File: src/rtl/fp16_pkg.sv
// Shared definitions for the half-precision left normalizer: field widths and FSM encoding.
package fp16_pkg;

    localparam int EXP_W = 5;
    localparam int MAN_W = 11;
    localparam logic [EXP_W-1:0] EXP_MAX = {EXP_W{1'b1}};

    typedef enum logic [1:0] {
        IDLE  = 2'd0,
        SHIFT = 2'd1,
        DONE  = 2'd2
    } norm_state_t;

endpackage

File: src/rtl/five_decrementor.sv
// 5-bit A-1 built from a ripple chain of half-subtractors; bout is the final borrow.
module five_decrementor (
    input  logic [4:0] a,
    output logic [4:0] y,
    output logic       bout
);

    logic [5:0] borrow;

    always_comb begin
        // NOTE: every always_comb output gets a value before the loop, so no latch is inferred.
        borrow    = 6'b0;
        y         = 5'b0;
        borrow[0] = 1'b1;
        for (int i = 0; i < 5; i++) begin
            y[i]          = a[i] ^ borrow[i];
            borrow[i + 1] = ~a[i] & borrow[i];
        end
    end

    assign bout = borrow[5];

endmodule

File: src/rtl/fp_left_normalizer.sv
// Multi-cycle left normalizer: shifts the significand left one bit per cycle until the
// hidden bit is set, the value is zero, the exponent bottoms out, or the operand is Inf/NaN.
module fp_left_normalizer #(
    parameter int EXP_W = fp16_pkg::EXP_W,
    parameter int MAN_W = fp16_pkg::MAN_W
) (
    input  logic             Clock,
    input  logic             Reset,
    input  logic             Start,
    input  logic             SignIn,
    input  logic [EXP_W-1:0] ExpIn,
    input  logic [MAN_W-1:0] ManIn,
    output logic             Busy,
    output logic             Done,
    output logic             SignOut,
    output logic [EXP_W-1:0] ExpOut,
    output logic [MAN_W-1:0] ManOut,
    output logic             Zero,
    output logic             Underflow
);

    import fp16_pkg::*;

    localparam logic [EXP_W-1:0] EXP_ONES = {EXP_W{1'b1}};

    norm_state_t      state;
    logic             sign_reg;
    logic [EXP_W-1:0] exp_reg;
    logic [MAN_W-1:0] man_reg;
    logic             zero_reg;
    logic             uf_reg;
    logic             done_reg;
    logic [EXP_W-1:0] exp_dec;
    logic             dec_borrow;

    generate
        if (EXP_W == 5) begin : g_dec5
            five_decrementor u_dec (
                .a    (exp_reg),
                .y    (exp_dec),
                .bout (dec_borrow)
            );
        end else begin : g_dec_generic
            assign exp_dec    = exp_reg - {{(EXP_W-1){1'b0}}, 1'b1};
            assign dec_borrow = (exp_reg == '0);
        end
    endgenerate

    always_ff @(posedge Clock) begin
        if (Reset) begin
            state    <= IDLE;
            sign_reg <= 1'b0;
            exp_reg  <= '0;
            man_reg  <= '0;
            zero_reg <= 1'b0;
            uf_reg   <= 1'b0;
            done_reg <= 1'b0;
        end else begin
            // NOTE: state uses non-blocking assignments so every rule sees the pre-edge values.
            done_reg <= 1'b0;
            case (state)
                IDLE: begin
                    if (Start) begin
                        sign_reg <= SignIn;
                        exp_reg  <= ExpIn;
                        man_reg  <= ManIn;
                        zero_reg <= 1'b0;
                        uf_reg   <= 1'b0;
                        state    <= SHIFT;
                    end
                end
                SHIFT: begin
                    // Rule order matters: Inf/NaN beats normalized beats zero beats underflow.
                    if (exp_reg == EXP_ONES) begin
                        state <= DONE;
                    end else if (man_reg[MAN_W-1]) begin
                        state <= DONE;
                    end else if (man_reg == '0) begin
                        exp_reg  <= '0;
                        zero_reg <= 1'b1;
                        state    <= DONE;
                    end else if (exp_reg == '0) begin
                        uf_reg <= 1'b1;
                        state  <= DONE;
                    end else begin
                        // Exponent is non-zero here, so the decrement can never borrow out.
                        assert (!dec_borrow);
                        man_reg <= {man_reg[MAN_W-2:0], 1'b0};
                        exp_reg <= exp_dec;
                    end
                end
                DONE: begin
                    done_reg <= 1'b1;
                    state    <= IDLE;
                end
                default: state <= IDLE;
            endcase
        end
    end

    assign Busy      = (state != IDLE);
    assign Done      = done_reg;
    assign SignOut   = sign_reg;
    assign ExpOut    = exp_reg;
    assign ManOut    = man_reg;
    assign Zero      = zero_reg;
    assign Underflow = uf_reg;

endmodule
File: config.mk
export PLATFORM = ihp-sg13g2
export DESIGN_NAME = fp_left_normalizer
export DESIGN_NICKNAME = d
export VERILOG_FILES = /design/src/rtl/fp16_pkg.sv /design/src/rtl/five_decrementor.sv /design/src/rtl/fp_left_normalizer.sv
export SDC_FILE = /design/constraint.sdc
export NUM_CORES = 1
export LEC_CHECK = 0
export BUFFER_PORTS_ARGS = -buffer_cell sg13g2_buf_2
export CORE_UTILIZATION = 35
export CTS_BUF_LIST = sg13g2_buf_16
export DETAILED_ROUTE_END_ITERATION = 7
export PLACE_DENSITY = 0.6
export SLEW_MARGIN = 15
export SYNTH_ARGS = -nofsm -noshare
export SYNTH_HDL_FRONTEND = slang
export SYNTH_SLANG_ARGS = --single-unit
File: constraint.sdc
create_clock -name Clock -period 1 [get_ports Clock]
set_input_delay 0.2 -clock Clock [delete_from_list [all_inputs] [get_ports Clock]]
set_output_delay 0.2 -clock Clock [all_outputs]
set_load 0.01 [all_outputs]
* Word level (Yosys, flattened, before mapping)
Cells that the tools add are included.
** Cells by class
- Equality and inequality tests :: 12
- Muxes and demuxes :: 29
- Bitwise operators :: 11
- Reduce and logical (&&, ||, !) cells :: 12
** Operators with widths (count)
- 11-bit 2-to-1 mux :: 5
- 5-bit 2-to-1 mux :: 5
- 11-bit one-hot mux with 2 select lines :: 1
- 2-bit inequality test (second input constant) :: 7
- 6-bit AND reduction :: 2
- 11-bit logical NOT :: 1
- 2-bit 2-to-1 mux :: 5
- 5-bit one-hot mux with 2 select lines :: 1
- 5-bit AND reduction :: 2
- 1-bit 2-to-1 mux :: 9
- 5-bit equality test (second input constant) :: 1
- 5-bit logical NOT :: 1
- 5-bit inequality test (second input constant) :: 1
- 1-bit inverter :: 4
- 1-bit one-hot mux with 2 select lines :: 2
- 2-bit one-hot mux with 2 select lines :: 1
- 2-bit AND reduction :: 2
- 2-bit nonzero test :: 2
- 1-bit XOR :: 4
- 1-bit bitwise AND :: 3
- 3-bit inequality test (second input constant) :: 1
- 3-bit AND reduction :: 1
- 2-bit by 1-bit equality test with 1-bit output (second input constant) :: 1
- 2-bit equality test (second input constant) :: 1
- 2-bit logical NOT :: 1
** Storage, ports and cells
- Flip-flop bits (word level) :: 22
- Input bits :: 20
- Logic and storage cells :: 72

* Logic depth before layout (Yosys ltp)
Gate-level depths: netlist of run 1.
- Depth in word-level cells :: 10
- Depth in mapped cells :: 7

* Modules after synthesis
From an unflattened synthesis of run 1, not the netlist that was laid out.
** Unflattened totals
- Cells, all modules :: 157
- Area, all modules :: 2605.4 um^2
** Modules (own cells, without submodules)
- fp_left_normalizer :: times used 1, cells an instance 148, area each 2498.4 um^2, sequential area each 1077.8 um^2
- five_decrementor :: times used 1, cells an instance 9, area each 107.0 um^2, sequential area each 0.0 um^2

* Worst setup path after synthesis of run 1
Ideal clock, no wire load.
- Path type :: reg2reg
- Start :: register exp_reg[0], in the netlist ExpOut[0]
- End :: register man_reg[1], in the netlist ManOut[1]
- Library setup time :: 0.126 ns
- Arrival :: 0.959 ns
- Path slack :: -0.085 ns
- Stages on the path, launching flop included :: 8
- Buffers on the path :: 2
- Period minus slack after synthesis :: 1.085 ns
- Cells stage by stage :: dfrbpq_1 > or3_1 > or3_1 > buf_4 > buf_4 > and4_1 > nor4_1 > nor3_1
** On the way
- Word-level cells in the longest chain between the ends :: 3
- Elaborated cells between the ends (all ways) :: 5
- Classes of those cells :: 3 x eq/ne; 2 x reduce/logical
** RTL lines
- start: declaration :: line fp_left_normalizer.sv:28 : logic [EXP_W-1:0] exp_reg;
- start signal: assignment :: line fp_left_normalizer.sv:65 : exp_reg <= ExpIn;
- start signal: assignment :: line fp_left_normalizer.sv:89 : exp_reg <= exp_dec;
- 5-bit equality test or 5-bit logical NOT (tied branches) :: line fp_left_normalizer.sv:74, fp_left_normalizer.sv:82
- 2-bit inequality test (no line)
- 6-bit AND reduction (no line) (*)
- end signal: assignment :: line fp_left_normalizer.sv:66 : man_reg <= ManIn;
- end signal: assignment :: line fp_left_normalizer.sv:88 : man_reg <= {man_reg[MAN_W-2:0], 1'b0};
- end: declaration :: line fp_left_normalizer.sv:29 : logic [MAN_W-1:0] man_reg;
Every way passes the cells marked *; elsewhere a longest branch is shown, timed or not.
A chain may end at the register's enable or synchronous reset.

* Worst setup path after layout of run 1
- Start :: register exp_reg[0], in the netlist ExpOut[0]
- End :: register man_reg[7], in the netlist ManOut[7]
The elaborated chain is that of the path after synthesis.

==> results of run 1 <==
[metrics by stage]
| stage | TNS, ns | power (mW) | setup slack [ns] | hold slack (ns) |
|---|---|---|---|---|
| 3_5_place_dp | -1.487 | 4.042 | -0.1073 | 0.2702 |
| 5_1_grt | -2.380 | 5.831 | -0.1533 | 0.2410 |
| 3_3_place_gp | -0.5489 | 3.977 | -0.05252 | 0.2668 |
| 6_report | -0.8992 | 5.489 | -0.1080 | 0.2392 |
| 4_1_cts | -0.8935 | 5.251 | -0.07007 | 0.2287 |
| 2_1_floorplan | -0.3451 | 3.125 | -0.04213 | 0.2510 |
[worst max-delay path by stage]
stage / from / to / slack (ns) / depth (start not counted)
6_report: ExpOut[0] / ManOut[7] / -0.11 / 6
5_1_grt: ExpOut[1] / ManOut[4] / -0.15 / 7
4_1_cts: ExpOut[0] / ManOut[5] / -0.07 / 6
3_5_place_dp: ExpOut[2] / ManOut[3] / -0.11 / 7
3_3_place_gp: ExpOut[2] / ExpOut[1] / -0.05 / 6
2_1_floorplan: ExpOut[1] / ManOut[6] / -0.04 / 7
[cells in the mapped netlist]
cell type | n | area, µm²
dfrbpq_1 | 22 | 1078
a21oi_1 | 17 | 154.2
nor3_1 | 16 | 145.2
and2_1 | 14 | 127.0
and4_1 | 9 | 130.6
nand2_1 | 9 | 65.32
o21ai_1 | 9 | 81.65
nor4_1 | 8 | 87.09
buf_1 | 7 | 50.80
nand3_1 | 5 | 45.36
buf_4 | 4 | 58.06
nand2b_1 | 4 | 36.29
nor2_1 | 4 | 29.03
a21o_1 | 3 | 38.10
inv_1 | 3 | 16.33
mux2_1 | 3 | 54.43
nor4_2 | 3 | 65.32
a21oi_2 | 2 | 29.03
nor2b_1 | 2 | 18.14
or3_1 | 2 | 25.40
a221oi_1 | 1 | 14.52
a22oi_1 | 1 | 10.85
and3_1 | 1 | 12.70
and3_2 | 1 | 12.70
buf_2 | 1 | 9.072
nor2b_2 | 1 | 12.70
nor3_2 | 1 | 16.33
tiehi | 1 | 7.258
xor2_1 | 1 | 14.52
[metal layers]
| layer | global-route usage [%] | share of wire [%] | up-vias |
|---|---|---|---|
| Metal2 | 17.55 | 58 | 646 |
| Metal3 | 9.158 | 40 | 24 |
| Metal5 | 0 | 0 | - |
| Metal4 | 0 | 2.0 | 0 |
| Metal1 | - | - | 793 |
[cells by family (layout without fill, tap and decap cells)]
logic type      Yosys count  in the layout  share of synthesized area (%)
buf+inv                  15            111                          5.490
other cells               1             22                         0.2967
simple gates             80             80                          33.90
mux                       3              3                          2.226
flops                    22             22                          44.07
xor+xnor                  1              1                         0.5935
compound gates           33             33                          13.43
[sequential cells by signal, summed over array words and instances, names as in the netlist]
signal,count
state,2
Done,1
ExpOut,5
SignOut,1
Underflow,1
Zero,1
ManOut,11
[worst max-delay path: cells and delay by family (launching register included)]
kind	cells	cell delay [ns]
DFF	1	0.18
and+or+nand+nor	5	0.69
buffers and inverters	1	0.10
[cell type report]
type                       instances  area share (%)
timing repair buffer             100           23.65
tie                               22           4.163
sequential                        22           28.38
multi-input combinational        117           37.04
inverter                           3          0.4257
clock inverter                     3          0.4257
clock buffer                       5           5.913
[power by group through the flow]
| stage | clock (mW) | combinational, mW | sequential, mW |
|---|---|---|---|
| final | 1.03 | 2.72 | 1.74 |
| after floorplan | 0 | 1.31 | 1.81 |
| after global placement | 0 | 2.25 | 1.73 |
| after global routing | 1.10 | 2.97 | 1.76 |
| after detailed placement | 0 | 2.30 | 1.74 |
| after CTS | 1.05 | 2.47 | 1.73 |
[repair_timing]
item,4_1_cts,5_1_grt
setup buffers,6,2
resized for setup,14,25
pin swaps,13,21
endpoints found under the setup margin,19,20
==> results.yml, run 1 <==
run_status:
  status: "finished with violations"
  violations: "setup timing"
clock_tree:
  cts_buffers: 5
  clock_sinks: 22
  cts_tree: "done"
  clock_latency_ns: 0.14
  cts_root_buf: "buf_16"
  h-tree-depth: 2
  hold_buffers: 0
  clk_pin_slew_ns: 0.02
  clock_path_buffers: 2
sta:
  period_share_pct: 110.8
  hold_violations: 0
  setup_viol: 18
  fin_skew_ns: 0.001157
  grt_setup_unrepaired: "true"
  relSlewSlack_pct: 92.06
  max_freq_ghz: 0.9025
  drv_fanout: 0
  worst_pin_slew_ns: 0.1992
  slew_violations: 0
  layout_setup_ws_ns: -0.1080
  period_needed_ns: 1.108
place:
  place_area_um2: 3324
  port_buffers: 40
  hpwl_mm: 5.018
  place.gp.congestion: 0.5038
  placed_cells: 257
floorplanning:
  tapCellCount: 0
  io_pins: 41
  core_um2: 6592
  rows: 21
  die_area_um2: 14060
  die_h_um: 118.6
  initial_core_util_pct: 37.10
  dieWidth_um: 118.6
routing:
  dr.pass1.iters: 4
  postRouteWirelength_mm: 6.199
  vias_per_cell: 5.379
  ant_nets: 0
  num_vias: 1463
  drt_iter0_drc: 76
  metal3_length_mm: 2.460
  routedLengthmetal2_mm: 3.617
  drc: 0
  wl_per_cell_um: 22.79
  metal4_length_um: 121
synthesis:
  synth_area_per_cell_um2: 15.78
  synth_area_um2: 2446
  ys_types: 29
  yosysWarnings: 1
  syn_inst: 155
  ys_seq_elements: 22
  ys_seq_area_share_pct: 44.07
setup_path:
  critPathMaxFanout: 6
  cpMaxStageDelayCell: "or3_2"
  r2r_end: "ManOut[7]"
  cpPeakStageDelay_ns: 0.22
  reg2reg_depth: 6
  critPathLaunchType: "flip-flop"
  worstSetupPathType: "reg -> reg"
  crit_arrival_ns: 1.12
  crit_required_ns: 1.01
  cp_cell_sequence: "or3_1, or3_2, buf_8, and4_1, nor4_2, nor3_2"
  cp-end-kind: "flip-flop"
  rrSetupSlack_ns: -0.11
  reg2reg_from: "ExpOut[0]"
final_layout:
  syn_to_final_growth_pct: 56.82
  num-fill-cells: 372
  final_area_um2: 3836
  seqCellArea_um2: 1089
  diodes: 0
  postLayoutCoreUtil_pct: 58.19
  final_common_cell: "buf_2"
  final_nets: 291
  stdcell_count: 272
  final_cell_mix: "buf_2, buf_1, tiehi, dfrbpq_1, and2_1"
  multi_input_area_um2: 1421
  drive_gt1_share_pct: 38.97
worst_hold_path:
  whs_path_depth: 3
  min_from: "SignIn"
  hp-class: "in -> reg"
  hold_end: "SignOut"
flow_run:
  cap_violations: 0
power_and_ir_drop:
  intPower_mw: 3.682
  vdd.ir_drop.worst_mv: 9.617
  power_switching_mw: 1.807
  switching_share_pct: 32.92
  comb_power_share_pct: 49.6
  pwr-share-seq_pct: 31.6
  clock_power_share_pct: 18.8
  power.density_nw_per_um2: 1431
  cellLeakagePower_nw: 195.6
global_route:
  grt_pass1_wl_mm: 9.799
  grt_pass1_vias: 1524
  grt_use_total_pct: 6.408
  grt_overflow: 0
  grt_start_max_net_pins: 9
  antenna_found_initial: 0
Power figures use the tool's default switching activity.
==> run 2: changes to the inputs <==
--- a/config.mk
+++ b/config.mk
@@ -7,7 +7,7 @@
 export LEC_CHECK = 0
 export BUFFER_PORTS_ARGS = -buffer_cell sg13g2_buf_2
 export CORE_UTILIZATION = 35
-export CTS_BUF_LIST = sg13g2_buf_16
+export CTS_BUF_LIST = sg13g2_buf_8
 export DETAILED_ROUTE_END_ITERATION = 7
 export PLACE_DENSITY = 0.6
 export SLEW_MARGIN = 15
==> run 2 against run 1 <==
- the flow still finishes with violations (setup timing)
- setup slack gained 0.0095 ns
- clock power shrank 40%
- utilization shrank 1.9 points
- critical path depth is the same
- cell area shrank 3.3%
- critical path type unchanged
- maximum frequency grew 0.86%
==> results.yml, run 2 (synthesis gave the netlist of run 1 again) <==
worst_hold_path:
  hp-class: "in -> reg"
floorplanning:
  die_h_um: 118.6
  io_pins: 41
  initial_core_util_pct: 37.10
  rows: 21
  dieWidth_um: 118.6
  core_um2: 6592
  tapCellCount: 0
  die_area_um2: 14060
setup_path:
  cp-end-kind: "flip-flop"
  cp_top_family: "simple AND/OR/NAND/NOR gates"
  critPathMaxFanout: 8
  cp_cell_sequence: "or3_1, or3_1, a21oi_2, buf_8, nor4_2, nor3_1"
  crit_arrival_ns: 1.10
  crit_required_ns: 1.00
  cpPeakStageDelay_ns: 0.21
  cp_num_buf_inv: 1
  cpMaxStageDelayCell: "or3_1"
  worstSetupPathType: "reg -> reg"
  cpMostUsedCell: "or3_1"
  critPathLaunchType: "flip-flop"
routing:
  ant_nets: 0
  dr.pass1.iters: 4
  wl_per_cell_um: 22.90
  vias_per_cell: 5.484
  drc: 0
  drt_iter0_drc: 125
  num_vias: 1497
  postRouteWirelength_mm: 6.252
final_layout:
  drive_gt1_share_pct: 37.36
  final_common_cell: "buf_2"
  final_cell_mix: "buf_2, buf_1, tiehi, dfrbpq_1, and2_1"
  syn_to_final_growth_pct: 51.63
  final_nets: 292
  largest_reg_flops: 11
  diodes: 0
  final_area_um2: 3709
place:
  place_ws_ns: -0.1073
  place.gp.congestion: 0.5038
  hpwl_mm: 5.018
  port_buffers: 40
  place_area_um2: 3324
power_and_ir_drop:
  cellLeakagePower_nw: 199.6
  power.density_nw_per_um2: 1363
  vdd.ir_drop.worst_mv: 9.102
  totalPowerFinal_mw: 5.054
clock_tree:
  hold_buffers: 0
  cts_buffers: 5
  cts_root_buf: "buf_8"
  clock_latency_ns: 0.14
  cts_tree: "done"
  clock_sinks: 22
  clock_path_buffers: 2
  h-tree-depth: 2
  clk_pin_slew_ns: 0.03
global_route:
  grt_use_total_pct: 6.269
  grt_start_max_net_pins: 9
  antenna_found_initial: 0
  grt_pass1_wl_mm: 9.784
  grt_overflow: 0
  grt_pass1_vias: 1530
run_status:
  violations: "setup timing"
  status: "finished with violations"
sta:
  fin_skew_ns: 0.002299
  max_freq_ghz: 0.9103
  period_share_pct: 109.9
  tns_ns: -1.230
  slew_violations: 0
  drv_fanout: 0
  layout_setup_ws_ns: -0.09853
  grt_setup_unrepaired: "true"
  hold_violations: 0
  worst_pin_slew_ns: 0.1718
  relSlewSlack_pct: 93.15
  setup_viol: 20
  period_needed_ns: 1.099
flow_run:
  cap_violations: 0
==> run 2: layer usage <==
layer | wire length, µm | global-route usage, % | share of wire (%) | vias up
Metal1 | - | - | - | 795
Metal2 | 3541 | 17.14 | 57 | 656
Metal3 | 2458 | 8.980 | 39 | 46
Metal4 | 252 | 0 | 4.0 | 0
Metal5 | 0 | 0 | 0 | -
==> run 2: what timing repair did <==
item | 4_1_cts | 5_1_grt
pin swaps | 11 | 10
endpoints found under the setup margin | 20 | 20
gates resized for setup | 13 | 21
setup buffers | 4 | 4
==> run 2: path summary, 6_finish.rpt <==
path | startpoint | end | slack [ns] | depth (start not counted)
worst max-delay path | ExpOut[2] | ManOut[4] | -0.1 | 6
worst min register to register | state[0] | Done | 0.28 | 1
worst max register to register | ExpOut[2] | ManOut[4] | -0.1 | 6
worst min-delay path | ManIn[0] | ManOut[0] | 0.23 | 3
==> run 2: where the power goes <==
group,switching [mW],internal [mW]
combinational,1.39,1.32
clock,0.240,0.378
sequential,0.118,1.61
==> run 2: final cells by class <==
class                           count  area, µm²
Multi-Input combinational cell    117       1386
Tie cell                           22      159.7
Timing Repair Buffer              101      923.5
Sequential cell                    22       1089
Inverter                            3      16.33
Clock inverter                      3      16.33
Clock buffer                        5      117.9
Fill cell                         385       2883
==> run 2: per-stage QoR <==
step           std cells  utilization, %  hold slack, ns
3_3_place_gp         257           50.43          0.2668
4_1_cts              269           54.31          0.2276
3_5_place_dp         257           50.43          0.2702
6_report             273           56.26          0.2319
2_1_floorplan        176               -          0.2510
5_1_grt              273           56.26          0.2298
==> run 2: worst register-to-register path, stage by stage, from the launching register on <==
cell,delay (ns)
dfrbpq_2,0.19
or3_1,0.16
or3_1,0.21
a21oi_2,0.14
buf_8,0.12
nor4_2,0.05
nor3_1,0.11
==> run 3: changes to the inputs <==
==> constraint.sdc (replaced) <==
create_clock -name Clock -period 1 [get_ports Clock]
set_input_delay 0.2 -clock Clock [delete_from_list [all_inputs] [get_ports Clock]]
set_output_delay 0.2 -clock Clock [all_outputs]
set_load 0.05 [all_outputs]
==> run 3 against run 2 <==
- the flow still finishes with violations (setup timing)
- maximum frequency about the same
- die area unchanged
- worst hold slack got worse by 0.0064 ns
- utilization decreased by 0.39 points
- wire length increased by 2.0%
- count of clock-buffer cells in the layout unchanged
- register-to-register slack about the same
==> results.yml, run 3 (synthesis gave the netlist of run 1 again) <==
run_status:
  status: "finished with violations"
  violations: "setup timing"
setup_path:
  cpMaxStageDelayCell: "or3_1"
  crit_required_ns: 1.01
  cp_cell_sequence: "or3_1, or3_1, a21oi_2, buf_8, o21ai_1, a21oi_1"
  critPathMaxFanout: 8
  worstSetupPathType: "reg -> reg"
  cp_top_family: "simple AND/OR/NAND/NOR gates"
  cp-end-kind: "flip-flop"
  critPathLaunchType: "flip-flop"
  cpPeakStageDelay_ns: 0.22
  crit_arrival_ns: 1.11
  cpMostUsedCell: "or3_1"
  cp_num_buf_inv: 1
place:
  hpwl_mm: 4.899
  placed_cells: 252
  port_buffers: 40
  place_area_um2: 3319
  place.gp.congestion: 0.4980
floorplanning:
  initial_core_util_pct: 37.10
  rows: 21
  tapCellCount: 0
  die_area_um2: 14060
  io_pins: 41
  core_um2: 6592
  dieWidth_um: 118.6
  die_h_um: 118.6
power_and_ir_drop:
  totalPowerFinal_mw: 5.460
  cellLeakagePower_nw: 202.6
  vdd.ir_drop.worst_mv: 10.63
  power.density_nw_per_um2: 1482
final_layout:
  final_nets: 287
  multi_input_area_um2: 1397
  final_area_um2: 3683
  drive_gt1_share_pct: 40.30
  final_common_cell: "buf_2"
  diodes: 0
  syn_to_final_growth_pct: 50.59
  stdcell_count: 268
  seqCellArea_um2: 1109
  largest_reg_flops: 11
  final_cell_mix: "buf_2, buf_1, tiehi, dfrbpq_2, and2_1"
  num-fill-cells: 380
sta:
  max_freq_ghz: 0.9100
  worst_pin_slew_ns: 0.1908
  setup_viol: 19
  slew_violations: 0
  period_needed_ns: 1.099
  period_share_pct: 109.9
  grt_setup_unrepaired: "true"
  relSlewSlack_pct: 92.39
  hold_violations: 0
  layout_setup_ws_ns: -0.09889
  drv_fanout: 0
  fin_skew_ns: 0.001509
routing:
  metal4_length_um: 159
  routedLengthmetal2_mm: 3.739
  postRouteWirelength_mm: 6.380
  num_vias: 1481
  ant_nets: 0
  vias_per_cell: 5.526
  metal3_length_mm: 2.480
  drt_iter0_drc: 82
  wl_per_cell_um: 23.81
  drc: 0
  dr.pass1.iters: 4
clock_tree:
  cts_buffers: 5
  cts_tree: "done"
  clock_latency_ns: 0.14
  h-tree-depth: 2
  clk_pin_slew_ns: 0.03
  clock_sinks: 22
  hold_buffers: 0
  cts_root_buf: "buf_8"
  clock_path_buffers: 2
flow_run:
  cap_violations: 0
global_route:
  grt_pass1_wl_mm: 9.943
  grt_overflow: 0
  grt_use_total_pct: 6.393
  grt_start_max_net_pins: 9
  grt_pass1_vias: 1517
  antenna_found_initial: 0
worst_hold_path:
  hp-class: "in -> reg"
[run 3: cell types whose count changed in the layout (fill, tap and decap cells not counted), sizes merged]
cell	previous run	this run
buf	106	101
[run 3: final timing paths]
kind	endpoint	cells past startpoint	slack (ns)	startpoint
setup / recovery	ManOut[0]	6	-0.1	ExpOut[0]
hold / removal	SignOut	3	0.23	SignIn
setup reg to reg	ManOut[0]	6	-0.1	ExpOut[0]
hold reg to reg	Done	1	0.28	state[0]
[run 3: cell type report]
| type | instances | share of cell area [%] |
|---|---|---|
| Sequential cell | 22 | 30.10 |
| Tie cell | 22 | 4.335 |
| Clock buffer | 5 | 3.202 |
| Multi-Input combinational cell | 117 | 37.93 |
| Timing Repair Buffer | 96 | 23.55 |
| Clock inverter | 3 | 0.4433 |
| Inverter | 3 | 0.4433 |
[run 3: routing by layer]
layer	track usage, %	vias up	part of all wire [%]
Metal4	0	0	2.5
Metal5	0	-	0
Metal3	8.750	41	39
Metal1	-	781	-
Metal2	18.02	659	59
[run 3: worst reg2reg max path, stage by stage, from the launching register on]
cell and delay (ns):
dfrbpq_2 0.19, or3_1 0.18, or3_1 0.22, a21oi_2 0.12, buf_8 0.12, o21ai_1 0.07, a21oi_1 0.07
[run 3: power breakdown]
| part | total (mW) | switching, mW | internal, mW |
|---|---|---|---|
| logic | 3.09 | 1.80 | 1.29 |
| clock network | 0.618 | 0.240 | 0.378 |
| registers | 1.75 | 0.119 | 1.64 |
| total | 5.46 | 2.16 | 3.30 |
[run 3: repair_timing]
action                                  in CTS  in global routing
pin swaps                                    8                 11
gates resized for setup                     14                 17
endpoints found under the setup margin      19                 20
setup buffers                               10                  1
endpoints found under the hold margin        0                  0
[run 3: stage by stage]
step / TNS, ns / setup slack, ns / util, % / hold WS, ns
2_1_floorplan: -1.515 / -0.1101 / - / 0.2622
3_3_place_gp: -0.7132 / -0.07649 / 50.34 / 0.2716
3_5_place_dp: -1.076 / -0.1003 / 50.34 / 0.2809
4_1_cts: -1.005 / -0.06986 / 54.83 / 0.2217
5_1_grt: -2.552 / -0.1584 / 55.88 / 0.2365
6_report: -1.467 / -0.09889 / 55.88 / 0.2255
